**src/rtl/clock_pkg.sv**
```systemverilog
// Shared types and constants for the clock-face CORDIC sharing logic.
// Requester angles are 9 bits wide, so inputs above 359 fold back with a single subtract.
package clock_pkg;

   typedef enum logic [1:0] {
      IDLE  = 2'd0,
      ISSUE = 2'd1,
      WAIT  = 2'd2,
      RESP  = 2'd3
   } state_e;

   localparam int DEG_FULL = 360;
   localparam int CORDIC_W = 16;
   localparam int ANG_W    = 9;

   function automatic logic [ANG_W-1:0] norm_angle(input logic [ANG_W-1:0] a);
      if (a >= ANG_W'(DEG_FULL)) begin
         return a - ANG_W'(DEG_FULL);
      end
      return a;
   endfunction

endpackage

```
**src/rtl/cordic_arbiter_rr_picker.sv**
```systemverilog
// Combinational round-robin select: first set request strictly after last_grant, wrapping.
module rr_picker #(
   parameter int NUM_REQ = 4,
   parameter int ID_W    = 2
) (
   input  logic [NUM_REQ-1:0] req,
   input  logic [ID_W-1:0]    last_grant,
   output logic [ID_W-1:0]    grant,
   output logic               any_req
);

   localparam int IW = (NUM_REQ > 1) ? $clog2(NUM_REQ) : 1;

   int idx;

   // Scan from the farthest candidate to the nearest so the nearest set bit is written last.
   always_comb begin
      grant   = '0;
      any_req = 1'b0;
      idx     = 0;
      for (int k = NUM_REQ; k >= 1; k--) begin
         idx = int'(last_grant) + k;
         if (idx >= NUM_REQ) begin
            idx = idx - NUM_REQ;
         end
         if (req[idx[IW-1:0]]) begin
            grant   = ID_W'(idx);
            any_req = 1'b1;
         end
      end
   end

endmodule

```
**src/rtl/cordic_arbiter.sv**
```systemverilog
// Round-robin front end that time-shares one cordic_sin_cos core between hand renderers,
// with a minimum-latency mask for stale level-done and a hung-core timeout.
module cordic_arbiter
   import clock_pkg::*;
#(
   parameter int NUM_REQ        = 4,
   parameter int ID_W           = 2,
   parameter int MIN_LATENCY    = 2,
   parameter int TIMEOUT_CYCLES = 64
) (
   input  logic                   clk,
   input  logic                   reset,
   input  logic [NUM_REQ-1:0]     req_valid,
   input  logic [NUM_REQ*9-1:0]   req_angle,
   output logic [NUM_REQ-1:0]     req_ready,
   output logic                   rsp_valid,
   output logic [ID_W-1:0]        rsp_id,
   output logic [CORDIC_W-1:0]    rsp_sin,
   output logic [CORDIC_W-1:0]    rsp_cos,
   output logic                   rsp_err,
   output logic                   busy,
   output logic                   cordic_start,
   output logic [CORDIC_W-1:0]    cordic_angle,
   input  logic [CORDIC_W-1:0]    cordic_sin,
   input  logic [CORDIC_W-1:0]    cordic_cos,
   input  logic                   cordic_done
);

   localparam int CNT_W = $clog2(TIMEOUT_CYCLES) + 1;

   state_e               state_q, state_d;
   logic [CNT_W-1:0]     cnt_q, cnt_d;
   logic [ID_W-1:0]      last_grant_q, last_grant_d;
   logic [ID_W-1:0]      id_q, id_d;
   logic [ANG_W-1:0]     angle_q, angle_d;
   logic [CORDIC_W-1:0]  cap_sin_q, cap_sin_d;
   logic [CORDIC_W-1:0]  cap_cos_q, cap_cos_d;
   logic                 cap_err_q, cap_err_d;
   logic [NUM_REQ-1:0]   req_ready_q, req_ready_d;
   logic                 rsp_valid_q, rsp_valid_d;
   logic [ID_W-1:0]      rsp_id_q, rsp_id_d;
   logic [CORDIC_W-1:0]  rsp_sin_q, rsp_sin_d;
   logic [CORDIC_W-1:0]  rsp_cos_q, rsp_cos_d;
   logic                 rsp_err_q, rsp_err_d;
   logic                 busy_q, busy_d;
   logic                 cordic_start_q, cordic_start_d;

   logic [ID_W-1:0]      pick_id;
   logic                 pick_any;
   logic [ANG_W-1:0]     ang_arr [NUM_REQ];
   logic                 done_ok;
   logic                 timed_out;

   for (genvar gi = 0; gi < NUM_REQ; gi++) begin : g_ang
      assign ang_arr[gi] = req_angle[gi*ANG_W +: ANG_W];
   end

   rr_picker #(
      .NUM_REQ (NUM_REQ),
      .ID_W    (ID_W)
   ) u_picker (
      .req        (req_valid),
      .last_grant (last_grant_q),
      .grant      (pick_id),
      .any_req    (pick_any)
   );

   // A level done left over from the previous operation is still visible right after start.
   assign done_ok   = cordic_done && (int'(cnt_q) >= MIN_LATENCY - 1);
   assign timed_out = (int'(cnt_q) == TIMEOUT_CYCLES - 1);

   always_comb begin
      state_d        = state_q;
      cnt_d          = cnt_q;
      last_grant_d   = last_grant_q;
      id_d           = id_q;
      angle_d        = angle_q;
      cap_sin_d      = cap_sin_q;
      cap_cos_d      = cap_cos_q;
      cap_err_d      = cap_err_q;
      req_ready_d    = '0;
      rsp_valid_d    = 1'b0;
      rsp_id_d       = rsp_id_q;
      rsp_sin_d      = rsp_sin_q;
      rsp_cos_d      = rsp_cos_q;
      rsp_err_d      = 1'b0;
      cordic_start_d = 1'b0;

      case (state_q)
         IDLE: begin
            if (pick_any) begin
               id_d           = pick_id;
               angle_d        = norm_angle(ang_arr[pick_id]);
               req_ready_d    = NUM_REQ'(1) << pick_id;
               cordic_start_d = 1'b1;
               state_d        = ISSUE;
            end
         end
         ISSUE: begin
            cnt_d   = '0;
            state_d = WAIT;
         end
         WAIT: begin
            cnt_d = cnt_q + 1'b1;
            if (done_ok) begin
               cap_sin_d = cordic_sin;
               cap_cos_d = cordic_cos;
               cap_err_d = 1'b0;
               state_d   = RESP;
            end else if (timed_out) begin
               cap_sin_d = '0;
               cap_cos_d = '0;
               cap_err_d = 1'b1;
               state_d   = RESP;
            end
         end
         RESP: begin
            rsp_valid_d  = 1'b1;
            rsp_id_d     = id_q;
            rsp_sin_d    = cap_sin_q;
            rsp_cos_d    = cap_cos_q;
            rsp_err_d    = cap_err_q;
            last_grant_d = id_q;
            state_d      = IDLE;
         end
         default: state_d = IDLE;
      endcase

      busy_d = (state_d != IDLE);
   end

   always_ff @(posedge clk or posedge reset) begin
      if (reset) begin
         state_q        <= IDLE;
         cnt_q          <= '0;
         last_grant_q   <= ID_W'(NUM_REQ - 1);
         id_q           <= '0;
         angle_q        <= '0;
         cap_sin_q      <= '0;
         cap_cos_q      <= '0;
         cap_err_q      <= 1'b0;
         req_ready_q    <= '0;
         rsp_valid_q    <= 1'b0;
         rsp_id_q       <= '0;
         rsp_sin_q      <= '0;
         rsp_cos_q      <= '0;
         rsp_err_q      <= 1'b0;
         busy_q         <= 1'b0;
         cordic_start_q <= 1'b0;
      end else begin
         state_q        <= state_d;
         cnt_q          <= cnt_d;
         last_grant_q   <= last_grant_d;
         id_q           <= id_d;
         angle_q        <= angle_d;
         cap_sin_q      <= cap_sin_d;
         cap_cos_q      <= cap_cos_d;
         cap_err_q      <= cap_err_d;
         req_ready_q    <= req_ready_d;
         rsp_valid_q    <= rsp_valid_d;
         rsp_id_q       <= rsp_id_d;
         rsp_sin_q      <= rsp_sin_d;
         rsp_cos_q      <= rsp_cos_d;
         rsp_err_q      <= rsp_err_d;
         busy_q         <= busy_d;
         cordic_start_q <= cordic_start_d;
      end
   end

   assign req_ready    = req_ready_q;
   assign rsp_valid    = rsp_valid_q;
   assign rsp_id       = rsp_id_q;
   assign rsp_sin      = rsp_sin_q;
   assign rsp_cos      = rsp_cos_q;
   assign rsp_err      = rsp_err_q;
   assign busy         = busy_q;
   assign cordic_start = cordic_start_q;
   assign cordic_angle = {{(CORDIC_W-ANG_W){1'b0}}, angle_q};

endmodule

```
**config.mk**
```make
export PLATFORM = ihp-sg13g2
export DESIGN_NAME = cordic_arbiter
export DESIGN_NICKNAME = d
export VERILOG_FILES = /design/src/rtl/clock_pkg.sv /design/src/rtl/cordic_arbiter_rr_picker.sv /design/src/rtl/cordic_arbiter.sv
export SDC_FILE = /design/constraint.sdc
export NUM_CORES = 1
export LEC_CHECK = 0
export BUFFER_PORTS_ARGS = -buffer_cell sg13g2_buf_2
export CAP_MARGIN = 10
export CELL_PAD_IN_SITES_DETAIL_PLACEMENT = 1
export CELL_PAD_IN_SITES_GLOBAL_PLACEMENT = 2
export CORE_AREA = 20 20 163 166
export CTS_BUF_LIST = sg13g2_buf_2 sg13g2_buf_4 sg13g2_buf_8
export DETAILED_ROUTE_END_ITERATION = 8
export DIE_AREA = 0 0 183 186
export MAX_ROUTING_LAYER = Metal4
export PLACE_DENSITY_LB_ADDON = 0.3
export SYNTH_ARGS = -nofsm -noshare
export SYNTH_HDL_FRONTEND = slang
export SYNTH_SLANG_ARGS = --single-unit
export TNS_END_PERCENT = 10
```
**constraint.sdc**
```tcl
create_clock -name clk -period 7.3 [get_ports clk]
set_clock_uncertainty 0.2 [all_clocks]
set_input_delay 0.73 -clock clk [delete_from_list [all_inputs] [get_ports clk]]
set_output_delay 0.73 -clock clk [all_outputs]
set_load 0.1 [all_outputs]
```
Word level (Yosys, flattened, before mapping)
Cells that the tools add are included.
- input port bits: 75
- register bits: 97
- logic and storage cells: 94
- output and inout port bits: 58
- magnitude comparators: 11
- multiplexer cells: 44
- reduce and logical (&&, ||, !) cells: 7
- shift-type cells: 1
- bitwise operators: 1
- equality and inequality tests: 4
- add/subtract/negate cells: 10
- operator list (operator ; count):
    $mux W16 ; 3
    $mux W9 ; 4
    $mux W2 ; 11
    $bmux W9 S2 ; 1
    $mux W1 ; 17
    $pmux W7 S2 ; 1
    $ge A3 B3 Y1 const B ; 4
    $lt A2 B3 Y1 const B ; 4
    $ge A9 B9 Y1 const B ; 1
    $sub A9 B9 Y9 const B ; 1
    $bmux W1 S2 ; 4
    $mux W4 ; 2
    $pmux W2 S4 ; 1
    $sub A2 B1 Y2 const B ; 4
    $add A7 B1 Y7 const B ; 1
    $eq A7 B7 Y1 const B ; 1
    $ge A7 B1 Y1 const B ; 1
    $add A2 B2 Y3 const B ; 2
    $reduce_bool A2 Y1 ; 3
    $add A2 B3 Y4 const B ; 1
    $eq A2 B2 Y1 const B ; 2
    $ge A4 B3 Y1 const B ; 1
    $reduce_and A2 Y1 ; 2
    $shl A1 B2 Y4 const A ; 1
    5 further kinds ; 5

Logic depth before layout (Yosys ltp)
Gate-level depths: netlist (run 1).
- depth after elaboration: 18
- gate-level depth with buffers: 9

Hierarchy
A second synthesis (run 1) with hierarchy kept.
- cell total of the unflattened synthesis: 368
- area total of the unflattened synthesis: 7858.6 um2
- modules (own cells, without submodules) (module ; sequential area each (um2) ; cells an instance ; times used ; area an instance (um2)):
    cordic_arbiter ; 4751.9 ; 353 ; 1 ; 7717.1
    rr_picker ; 0.0 ; 15 ; 1 ; 141.5

Least setup slack after synthesis (run 1)
Ideal clock, no wire load.
- kind: input to register
- from: in req_valid[1]
- to: reg angle_q[5]
- required time: 6.973 ns
- arrival: 1.746 ns
- cell stages on the path: 8
- buffers on the path: 1
- path slack: 5.227 ns
- cells stage by stage: and2_1 nand2b_1 a221oi_1 buf_8 mux4_1 a221oi_1 a21oi_1 a22oi_1
- word-level cells in the longest chain between the ends: 15
- ends and longest elaborated chain (what ; RTL line ; source):
    start, declared ; cordic_arbiter.sv:13 ; input logic [NUM_REQ-1:0] req_valid,
    $bmux W1 S2 ; cordic_arbiter_rr_picker.sv:26 ; if (req[idx[IW-1:0]]) begin
    $mux W1 (not written as such) ; cordic_arbiter_rr_picker.sv:26 ;
    $mux W2 (4 in a row) ; cordic_arbiter_rr_picker.sv:26 ;
    $not A2 Y3 (not written as such) ; cordic_arbiter.sv:93 ; angle_d = norm_angle(ang_arr[pick_id]);
    $bmux W9 S2 ; cordic_arbiter.sv:93 ;
    $mux W9 (not written as such) (2 in a row) ; cordic_arbiter.sv:93 ;
    $ge A9 B9 Y1 ; clock_pkg.sv:17 ; if (a >= ANG_W'(DEG_FULL)) begin
    $mux W1 ; clock_pkg.sv:17 ;
    $mux W1 ; cordic_arbiter.sv:91 ; if (pick_any) begin
    $mux W1 ; cordic_arbiter.sv:89 ; case (state_q)
    $mux W9 ; clock_pkg.sv:20 ; return a;
    end signal, assigned ; cordic_arbiter.sv:155 ; angle_q <= angle_d;
    end, declared ; cordic_arbiter.sv:35 ; logic [ANG_W-1:0] angle_q, angle_d;
Parallel ways exist; a longest one is shown, timed or not. The select of a mux whose other input is x is not followed.
A chain may end at the register's enable or synchronous reset.

Worst setup path after layout (run 1)
- from: in req_valid[1]
- to: reg angle_q[3]
The elaborated chain is that of the path after synthesis.

==> impl_results.md, run 1 <==
- Switching part of the total: 36.2%
- Critical path required time: 7.19 ns
- Filler cells: roughly 1,300
- Die area: 34,000 µm²
- Internal Power: about 1.5 mW
- Critical Path Most Common Cell: a221oi_1
- Share of layout cells above drive strength 1: between 20% and 30%
- DR vias: 3,128
- Finished Layout Cells: roughly 550
- CP endpoint kind: flop
- Dpl ws: 4.57 ns
- Most common cell after layout, fill and taps aside: buf_2
- Violated checks: fanout limit
- Critical Path Max Stage Delay: slightly below 0.4 ns
- Port Buffers: roughly 130
- Final-report hold violation count: 0
- DP Cell Count: just over 500
- Min-delay src: cap_err_q
- Post-Route WL: roughly 16,000 µm
- Seq cells post-synth: 97
- Initial antenna violation count: 0
- Hold depth: 2
- Worst path cell trace: buf_2 -> and2_1 -> nand2b_1 -> a221oi_1 -> buf_1 -> mux4_1 -> nand2_2 -> a221oi_1 -> a221oi_1
- Core area: 19,900 µm²
- Routing usage on Metal3: approximately 10%
- Gpl congestion: 0.674
- Setup Buffers After CTS: 0
- Reg-to-Reg Start: last_grant_q[0]
- Worst slew pin tran: 0.453 ns
- Post-route ant nets: 0
- Pin count of the biggest net entering global routing: 17
- Leak: between 600 and 700 nW
- Residual DRC: 0
- Top-level I/O count: about 130
- HP Class: reg2reg
- Synth Warn #: 1
- Layout Nets: slightly above 600
- Count of cell types in the netlist: 29
- Comb pwr share: roughly 40%
- GRT busiest layer: Metal2
- Pwr dens: ~250 nW/µm²
- Slowest-stage cell, CP: a221oi_1
- Final period utilization: about a third
- Yosys top cell area share: between 60% and 70%
- Syn-to-layout area delta: 21.8%
- Area leader, netlist: dfrbpq_1
- N_taps: 0
- Unrepaired setup endpoints after global routing: no
- Maximum capacitance violations: 0
- Hold buffers post-CTS: 0
- Clk pwr share: 13.0%
- Cell family with most CP delay: compound AO/OA/AOI/OAI gates
- DR vias/cell: about 5.7
- Crit path DAT: 2.35 ns
- Post-DP HPWL: approximately 13,000 µm
- H-tree depth: 4
- GR Layer Usage Metal4: less than 1%
- Avg Cell Area, Syn: between 20 and 25 µm²
- First DRT Iteration DRCs: 145
- Pins over their fanout limit: 1
- Post-synthesis sequential area ratio: between 60% and 70%
- Clock root buffer: buf_8
- Worst Path Buf+Inv: 2
- Critical Path Stages: 9
- Global-route wire length before repair: roughly 25,000 µm
- Cell Area, Synth: ~7800 µm²
- Worst R2R End: angle_q[3]
- GRT Residual Overflow: 0
- Max_slew headroom: 81.9%
- Worst R2R Path Depth: 8
- Post-synthesis cell count: 370
- Final min period: ~2.5 ns
- Total CTS buffers: 17
- Vias in the first global route: 3,532
- Height of the chip: 186 µm
- Endpoint, Worst Hold: rsp_err
- Reg2reg setup slack: about 5.2 ns
- Max Freq: 406 MHz
- Sinks on the clock net: a little under 100
- Drt wl/cell: just under 30 µm
- Switch Pwr: roughly 860 µW
- All-Layer GR Usage: about 9%
- Worst Path Max Fanout: 8
- Later-pin clock latency in the skew report: 0.23 ns
- Synth top area cells: dfrbpq_1, mux2_1, mux4_1
- Clock-pin slew on the worst setup and hold paths: 0.03 ns
- Startpoint types: input pin
- Status: finished with violations
- Seq pwr share: 47.1%
- Initial Util: ~40%
- Clock buffer depth: 2
- Pre-antenna DRT Iters: 5
- ANT cells: 0
- Final setup viols: 0
- GR Layer Usage Metal2: roughly 16%
- TritonCTS clock tree: built
- Die Wd: roughly 180 µm
- VDD IR max: around 2.2 mV
- Post-CTS sizing: 0
- Site Rows: 37
- Fin. max-slew vios: 0
- WS Path Type: in2reg
- Final setup margin: slightly below 5 ns
- Commonest non-fill, non-tap cells in the layout: buf_2, dfrbpq_1, inv_1
- Setup TNS: 0 ns
[logic make-up after synthesis]
family                 share of synthesized area (%)
XOR/XNOR                                       0.373
AO/OA/AOI/OAI                                   9.01
multiplexers                                    14.7
AND/OR/NAND/NOR                                 7.72
flip-flops                                      61.1
buffers and inverters                           7.00
other                                         0.0933
[synth_stat cells]
master / count
or2_1: 2
nand2_2: 1
nand2b_1: 9
buf_1: 19
dfrbpq_1: 97
buf_2: 5
nor4_1: 2
and2_1: 4
or3_1: 1
buf_4: 1
nand3_1: 5
and4_1: 1
a221oi_1: 6
a22oi_1: 35
and3_1: 1
nor3_1: 6
a21o_1: 2
xor2_1: 2
nand2_1: 21
o21ai_1: 17
buf_8: 2
nand3b_1: 1
mux2_1: 40
nor2_1: 15
a21oi_1: 6
nor2b_1: 2
mux4_1: 11
inv_1: 55
tielo: 1
[registers in the layout, indices dropped and copies added, names as in the netlist, 2 cells and up]
register and count:
angle_q 9, cap_cos_q 16, cap_sin_q 16, cnt_q 7, id_q 2, last_grant_q 2, req_ready 4, rsp_cos 16
rsp_id 2, rsp_sin 16, state_q 2
[metal layers]
layer / vias to the layer above / wire length, µm
Metal1: 1687 / -
Metal2: 1415 / 8760
Metal3: 26 / 7160
Metal4: 0 / 124
Metal5: - / 0
[metrics by stage]
stage          power, mW  area, µm²  util, %  hold slack, ns
2_1_floorplan       1.89       7820        -          0.0540
3_3_place_gp        2.07       9000     45.1          0.0602
3_5_place_dp        2.09       9000     45.1          0.0650
4_1_cts             2.40       9480     47.5          0.0713
5_1_grt             2.49       9480     47.5          0.0885
6_report            2.38       9480     47.5          0.0706
[worst max path at each step]
stage | start | end | slack (ns)
floorplan | reset | angle_q[0] | 4.49
global placement | req_valid[1] | angle_q[3] | 4.66
detailed placement | req_valid[1] | angle_q[3] | 4.57
CTS | req_valid[1] | angle_q[3] | 4.82
global route | req_valid[1] | angle_q[3] | 4.73
finish | req_valid[1] | angle_q[3] | 4.84
[worst min-delay path, stage by stage (launching register included)]
cell	delay, ns
dfrbpq_1	0.17
inv_1	0.04
nor2_1	0.03
[power by group through the flow]
stage / clock (mW) / sequential (mW) / combinational [mW]
finish: 0.309 / 1.12 / 0.948
global route: 0.338 / 1.14 / 1.01
CTS: 0.316 / 1.13 / 0.961
detailed placement: 0 / 1.13 / 0.959
global placement: 0 / 1.13 / 0.944
floorplan: 0 / 1.51 / 0.376
[area by class of cell]
class	count	area (µm²)	area share (%)
clock buffer	17	401	4.23
clock inverter	15	81.6	0.861
inverter	55	299	3.16
multi-input combinational	190	2480	26.1
sequential	97	4750	50.1
tie	7	50.8	0.536
timing repair buffer	164	1420	15.0
(Power assumes the default switching activity.)
==> run 2, diff against run 1 <==
--- a/config.mk
+++ b/config.mk
@@ -5,14 +5,15 @@
 export SDC_FILE = /design/constraint.sdc
 export NUM_CORES = 1
 export LEC_CHECK = 0
+export ABC_AREA = 1
 export BUFFER_PORTS_ARGS = -buffer_cell sg13g2_buf_2
 export CAP_MARGIN = 10
 export CELL_PAD_IN_SITES_DETAIL_PLACEMENT = 1
 export CELL_PAD_IN_SITES_GLOBAL_PLACEMENT = 2
-export CORE_AREA = 20 20 163 166
+export CORE_AREA = 20 20 180 183
 export CTS_BUF_LIST = sg13g2_buf_2 sg13g2_buf_4 sg13g2_buf_8
 export DETAILED_ROUTE_END_ITERATION = 8
-export DIE_AREA = 0 0 183 186
+export DIE_AREA = 0 0 200 203
 export MAX_ROUTING_LAYER = Metal4
 export PLACE_DENSITY_LB_ADDON = 0.3
 export SYNTH_ARGS = -nofsm -noshare
==> constraint.sdc (replaced) <==
create_clock -name clk -period 2.1 [get_ports clk]
set_clock_uncertainty 0.2 [all_clocks]
set_input_delay 0.21 -clock clk [delete_from_list [all_inputs] [get_ports clk]]
set_output_delay 0.21 -clock clk [all_outputs]
set_load 0.1 [all_outputs]
==> run 2 against run 1 <==
  * The flow still finishes with violations (fanout limit)
  * Non-clock buffer count rose by 52
  * Global-route usage shrank 0.69 points
  * First-iteration DRC count fell by 7.6%
  * Sequential power grew to 3.5 times the previous value
  * Utilization shrank 6.0 points
  * Combinational power rose to 4.2 times the previous value
  * Wire length rose by 13%
  * Design area rose by 11%
  * Sequential cell count did not move
  * Synthesized area grew 2.7%
  * Worst setup slack worse by 4.7 ns
  * Critical path depth increased by 5
  * Critical path type is now reg2reg
  * Critical endpoint is now angle_q[1]
==> impl_results.md, run 2 <==
- Status: finished with violations
- Final min period: approximately 2.0 ns
- DR vias: about 3,600
- Commonest non-fill, non-tap cells in the layout: buf_2, dfrbpq_1, nand2_1
- Top-level I/O count: 133
- Max layer used: Metal4
- Drt wl/cell: approximately 26 µm
- Endpoint, Worst Hold: angle_q[2]
- Unrepaired setup endpoints after global routing: yes
- TritonCTS clock tree: built
- Max Freq: about 500 MHz
- Hold depth: 3
- Placed cell area: roughly 9300 µm²
- Port Buffers: 125
- Min-delay src: req_angle[2]
- Layout Nets: ~750
- Final hold slack: 0.0261 ns
- Pin count of the biggest net entering global routing: 17
- Final period utilization: 94.7%
- Clock buffer depth: 2
- Metal2 WL: 9350 µm
- Reg2reg setup slack: 0.11 ns
- Cell Area, Synth: approximately 8000 µm²
- Avg Cell Area, Syn: 17.6 µm²
- Max_slew headroom: 89.5%
- Post-route ant nets: 0
- Initial antenna violation count: 0
- Reg-to-Reg Start: last_grant_q[0]
- Worst R2R Path Depth: 14
- Dpl ws: around 0.036 ns
- Violated checks: fanout limit
- Vias in the first global route: 4,119
- Die Wd: 200 µm
- Gpl congestion: about 0.74
- Post-DP HPWL: around 14,000 µm
- Leak: 935 nW
- Synth top area cells: dfrbpq_1, nand2_1, mux2_1
- Final setup viols: 0
- Height of the chip: about 200 µm
- Setup TNS: 0 ns
- Critical path required time: just over 2 ns
- Clock root buffer: buf_8
- Final-report hold violation count: 0
- Site Rows: 42
- Share of layout cells above drive strength 1: 28.3%
- Core Util, Final: around two fifths
- Worst R2R End: angle_q[1]
- Maximum capacitance violations: 0
- All-Layer GR Usage: under 10%
- Pre-antenna DRT Iters: 4
- HP Class: in2reg
- Metal4 wire length: 80 µm
- Post-synthesis sequential area ratio: approximately three fifths
- Worst slew pin tran: about 0.26 ns
- Startpoint types: flop
- Yosys top cell area share: approximately 60%
- DR vias/cell: between 5 and 6
- WS Path Type: reg2reg
- Core area: between 20,000 and 30,000 µm²
- Post-Route WL: 18,100 µm
- Total CTS buffers: 17
- Top cells by count, synth: dfrbpq_1, nand2_1, inv_1, o21ai_1, mux2_1
- Ys flop type: dfrbpq_1
- Top-count cell post-synth: dfrbpq_1
- Metal3 Routed Length: just under 9000 µm
- Sinks on the clock net: just under 100
- Die area: 40,600 µm²
- CP endpoint kind: flop
- Global-route wire length before repair: around 28,000 µm
- Fin. max-slew vios: 0
- Seq cells post-synth: between 90 and 100
- N_taps: 0
- ANT cells: 0
- Residual DRC: 0
- Worst Path Max Fanout: 7
- First DRT Iteration DRCs: 134
- Area leader, netlist: dfrbpq_1
- Final setup margin: 0.111 ns
- Design area: 10,500 µm²
- H-tree depth: 4
- Clock-pin slew on the worst setup and hold paths: about 0.030 ns
- Later-pin clock latency in the skew report: between 0.2 and 0.25 ns
- Pins over their fanout limit: 1
- Most common cell after layout, fill and taps aside: buf_2
- VDD IR max: around 9.4 mV
- Synth Warn #: 1
- Pwr dens: around 850 nW/µm²
- Syn-to-layout area delta: 31.8%
- GRT Residual Overflow: 0
- Crit path DAT: roughly 1.9 ns
- Count of cell types in the netlist: 28
- Post-synthesis cell count: 453
- Initial Util: between 30% and 40%
-- run 2: cell count changes after synthesis, moves of 11 or more --
cell	delta
a22oi_1	-29
nand2_1	+63
mux4_1	-11
nor2_2	+14
o21ai_1	+21
nand3_1	+12
nand2_2	+20
-- run 2: cell type report --
type	count	area (µm²)
multi-input cells	269	2690
fillers	1782	14800
tie cells	7	50.8
clock inverters	15	81.6
inverters	64	359
flip-flops and latches	97	4750
repair buffers	216	2190
clock buffers	17	401
-- run 2: where the power goes --
group / total, mW / switching [mW] / internal, mW
clock network: 1.09 / 0.479 / 0.612
registers: 3.89 / 0.267 / 3.62
logic: 4.02 / 2.76 / 1.26
-- run 2: how the worst max path moves through the flow --
stage	cells past startpoint	end	from
2_1_floorplan	18	angle_q[6]	last_grant_q[0]
3_3_place_gp	21	angle_q[6]	last_grant_q[0]
3_5_place_dp	21	angle_q[6]	last_grant_q[0]
4_1_cts	15	angle_q[1]	last_grant_q[0]
5_1_grt	18	angle_q[6]	last_grant_q[0]
6_report	14	angle_q[1]	last_grant_q[0]
-- run 2: cells by family (layout without fill, tap and decap cells) --
family,Yosys count,count (layout),share of synthesized area (%)
buf+inv,86,312,6.97
xor+xnor,2,2,0.363
flops,97,97,59.5
mux,33,33,7.49
simple gates,172,172,18.2
other cells,1,7,0.0908
compound gates,62,62,7.47
-- run 2: per-layer routing --
| layer | global-route usage (%) | vias to the layer above |
|---|---|---|
| Metal1 | - | 1953 |
| Metal2 | 13.9 | 1634 |
| Metal3 | 10.4 | 11 |
| Metal4 | 0.0859 | 0 |
| Metal5 | - | - |
-- run 2: repair_timing --
| action | 4_1_cts | 5_1_grt |
|---|---|---|
| endpoints found under the setup margin | 0 | 5 |
| resized for setup | 0 | 6 |
| hold endpoints to repair | 35 | 0 |
| hold buffers | 39 | 0 |
| setup buffers | 0 | 9 |
-- run 2: metrics by stage --
stage               total power [mW]  std cells
floorplan                       6.87        459
global placement                7.76        605
detailed placement              7.81        605
CTS                             8.99        676
global route                    9.49        685
finish                          9.00        685
-- run 2: critical path, stage by stage (launching register included) --
cell	delay, ns
dfrbpq_2	0.22
buf_8	0.10
nand2_2	0.04
nand2_2	0.07
nor2_2	0.08
or2_1	0.09
nand3_1	0.08
buf_4	0.12
inv_4	0.05
nor2_2	0.04
buf_8	0.09
buf_1	0.10
a221oi_1	0.15
a22oi_1	0.08
dlygate4sd3_1	0.39
==> run 3, diff against run 2 <==
--- a/config.mk
+++ b/config.mk
@@ -10,10 +10,11 @@
 export CAP_MARGIN = 10
 export CELL_PAD_IN_SITES_DETAIL_PLACEMENT = 1
 export CELL_PAD_IN_SITES_GLOBAL_PLACEMENT = 2
-export CORE_AREA = 20 20 180 183
+export CORE_AREA = 20 20 173 176
 export CTS_BUF_LIST = sg13g2_buf_2 sg13g2_buf_4 sg13g2_buf_8
 export DETAILED_ROUTE_END_ITERATION = 8
-export DIE_AREA = 0 0 200 203
+export DIE_AREA = 0 0 193 196
+export HOLD_SLACK_MARGIN = 0.12
 export MAX_ROUTING_LAYER = Metal4
 export PLACE_DENSITY_LB_ADDON = 0.3
 export SYNTH_ARGS = -nofsm -noshare
==> constraint.sdc (replaced) <==
create_clock -name clk -period 2 [get_ports clk]
set_clock_uncertainty 0.2 [all_clocks]
set_input_delay 0.2 -clock clk [delete_from_list [all_inputs] [get_ports clk]]
set_output_delay 0.2 -clock clk [all_outputs]
set_load 0.1 [all_outputs]
==> run 3 against run 2 <==
  * The flow still finishes with violations (fanout limit)
  * Die area decreased by 6.8%
  * Global-route usage up 1.5 points
  * Wire length increased by 9.7%
  * Utilization is 8.8 points higher
  * Largest cell class unchanged
  * Largest power group unchanged
==> impl_results.md, run 3 (synthesized netlist as in run 2, its figures left out) <==
- Final-report hold violation count: 0
- Pwr dens: between 800 and 900 nW/µm²
- Crit path DAT: around 1.9 ns
- VDD IR max: about 18 mV
- Clock-pin slew on the worst setup and hold paths: about 0.03 ns
- Pre-antenna DRT Iters: 4
- Fin. max-slew vios: 0
- Max_slew headroom: between 80% and 90%
- Core area: approximately 23,000 µm²
- Max Freq: roughly 500 MHz
- Worst R2R End: angle_q[6]
- Vias in the first global route: roughly 4,500
- Global-route wire length before repair: about 31,000 µm
- Final min period: about 2 ns
- Metal4 wire length: around 52 µm
- Startpoint types: flop
- Worst Path Max Fanout: 6
- Top-level I/O count: 133
- Pin count of the biggest net entering global routing: 17
- CP endpoint kind: flop
- Leak: between 700 and 800 nW
- Finished Layout Cells: roughly 750
- DP Cell Count: slightly above 600
- Final setup margin: about 0.0097 ns
- N_taps: 0
- Design area: between 10,000 and 15,000 µm²
- Gpl congestion: roughly 0.75
- ANT cells: 0
- WS Path Type: reg2reg
- Initial antenna violation count: 0
- Status: finished with violations
- Dpl ws: -0.0507 ns
- Worst R2R Path Depth: 20
- Commonest non-fill, non-tap cells in the layout: buf_2, dlygate4sd3_1, dfrbpq_1
- All-Layer GR Usage: 9.78%
- Clock root buffer: buf_8
- Filler cells: between 1,500 and 2,000
- Min-delay src: id_q[0]
- DR vias/cell: 5.20
- Placed cell area: 9360 µm²
- TritonCTS clock tree: built
- Post-DP HPWL: roughly 14,000 µm
- Die Wd: a little under 200 µm
- Hold depth: 2
- Residual DRC: 0
- Share of layout cells above drive strength 1: approximately a quarter
- Post-Route WL: just under 20,000 µm
- Final setup viols: 0
- Die area: 37,800 µm²
- Most common cell after layout, fill and taps aside: buf_2
- Height of the chip: 196 µm
- Max layer used: Metal4
- Drt wl/cell: approximately 26 µm
- Violated checks: fanout limit
- Setup TNS: 0 ns
- Initial Util: about a third
- Later-pin clock latency in the skew report: roughly 0.23 ns
- Maximum capacitance violations: 0
- Reg2reg setup slack: ~0.0097 ns
- Endpoint, Worst Hold: id_q[0]
- Worst slew pin tran: 0.253 ns
- Post-route ant nets: 0
- Syn-to-layout area delta: 45.2%
- Unrepaired setup endpoints after global routing: yes
- HP Class: reg2reg
- Site Rows: 40
- Reg-to-Reg Start: last_grant_q[0]
- DR vias: roughly 4,000
- First DRT Iteration DRCs: 140
- Metal3 Routed Length: slightly above 9000 µm
- Sinks on the clock net: 97
- Port Buffers: about 130
- Pins over their fanout limit: 1
- Metal2 WL: 10,600 µm
- H-tree depth: 4
- Clock buffer depth: 2
- Final hold slack: about 0.12 ns
- Total CTS buffers: 17
- Layout Nets: approximately 820
- GRT Residual Overflow: 0
- Critical path required time: between 1.5 and 2 ns
- Final period utilization: 99.5%
==> run 3: worst max-delay path, cell delays in order, from the launching register on <==
cell	delay [ns]
dfrbpq_2	0.21
buf_8	0.09
nand2_2	0.03
nand2_1	0.08
nand2b_2	0.05
nand2_1	0.07
nand2_2	0.06
nand2_2	0.06
nand2_2	0.04
nand2_2	0.10
nor2_2	0.17
nand2_2	0.08
nand2_2	0.05
nor2_2	0.05
nor2_2	0.06
nand3_1	0.15
nand2_2	0.09
nand3_1	0.12
nand2_1	0.05
nand2_1	0.05
nand2_1	0.03
==> run 3: layer usage <==
| metal | track usage (%) | vias to the layer above |
|---|---|---|
| Metal1 | - | 2093 |
| Metal2 | 16.9 | 1813 |
| Metal3 | 11.9 | 16 |
| Metal4 | 0 | 0 |
| Metal5 | - | - |
==> run 3: worst max-delay path by stage <==
stage / startpoint / end / slack [ns] / cells after the start
after floorplan: last_grant_q[0] / angle_q[6] / 0.19 / 18
after global placement: last_grant_q[0] / angle_q[6] / 0.02 / 21
after detailed placement: last_grant_q[0] / angle_q[6] / -0.05 / 19
after CTS: last_grant_q[0] / angle_q[6] / 0.006 / 18
after global routing: last_grant_q[0] / angle_q[6] / -0.15 / 21
final: last_grant_q[0] / angle_q[6] / 0.01 / 20
==> run 3: layout make-up <==
cell class	instances	area [µm²]	area share, %
sequential	97	4760	41.0
timing repair buffer	285	3260	28.1
multi-input combinational	269	2700	23.2
clock buffer	17	401	3.46
inverter	64	359	3.10
clock inverter	15	81.6	0.704
tie	7	50.8	0.438
==> run 3: what timing repair did <==
| action | CTS | global route |
|---|---|---|
| pin swaps | 3 | 9 |
| setup endpoints to repair | 4 | 28 |
| endpoints found under the hold margin | 55 | 0 |
| setup buffers | 3 | 12 |
| gates cloned | 0 | 0 |
| resized for setup | 2 | 7 |
| hold buffers | 100 | 0 |
==> run 3: where the power goes <==
part	internal, mW	switching [mW]	total [mW]
Sequential	3.80	0.254	4.06
Combinational	1.84	3.04	4.88
Clock	0.643	0.509	1.15
Total	6.29	3.80	10.1
==> run 3: stage by stage <==
| stage | total power [mW] | util [%] |
|---|---|---|
| 2_1_floorplan | 7.22 | - |
| 5_1_grt | 10.6 | 50.3 |
| 4_1_cts | 10.0 | 49.8 |
| 6_report | 10.1 | 50.3 |
| 3_3_place_gp | 8.15 | 40.5 |
| 3_5_place_dp | 8.23 | 40.5 |
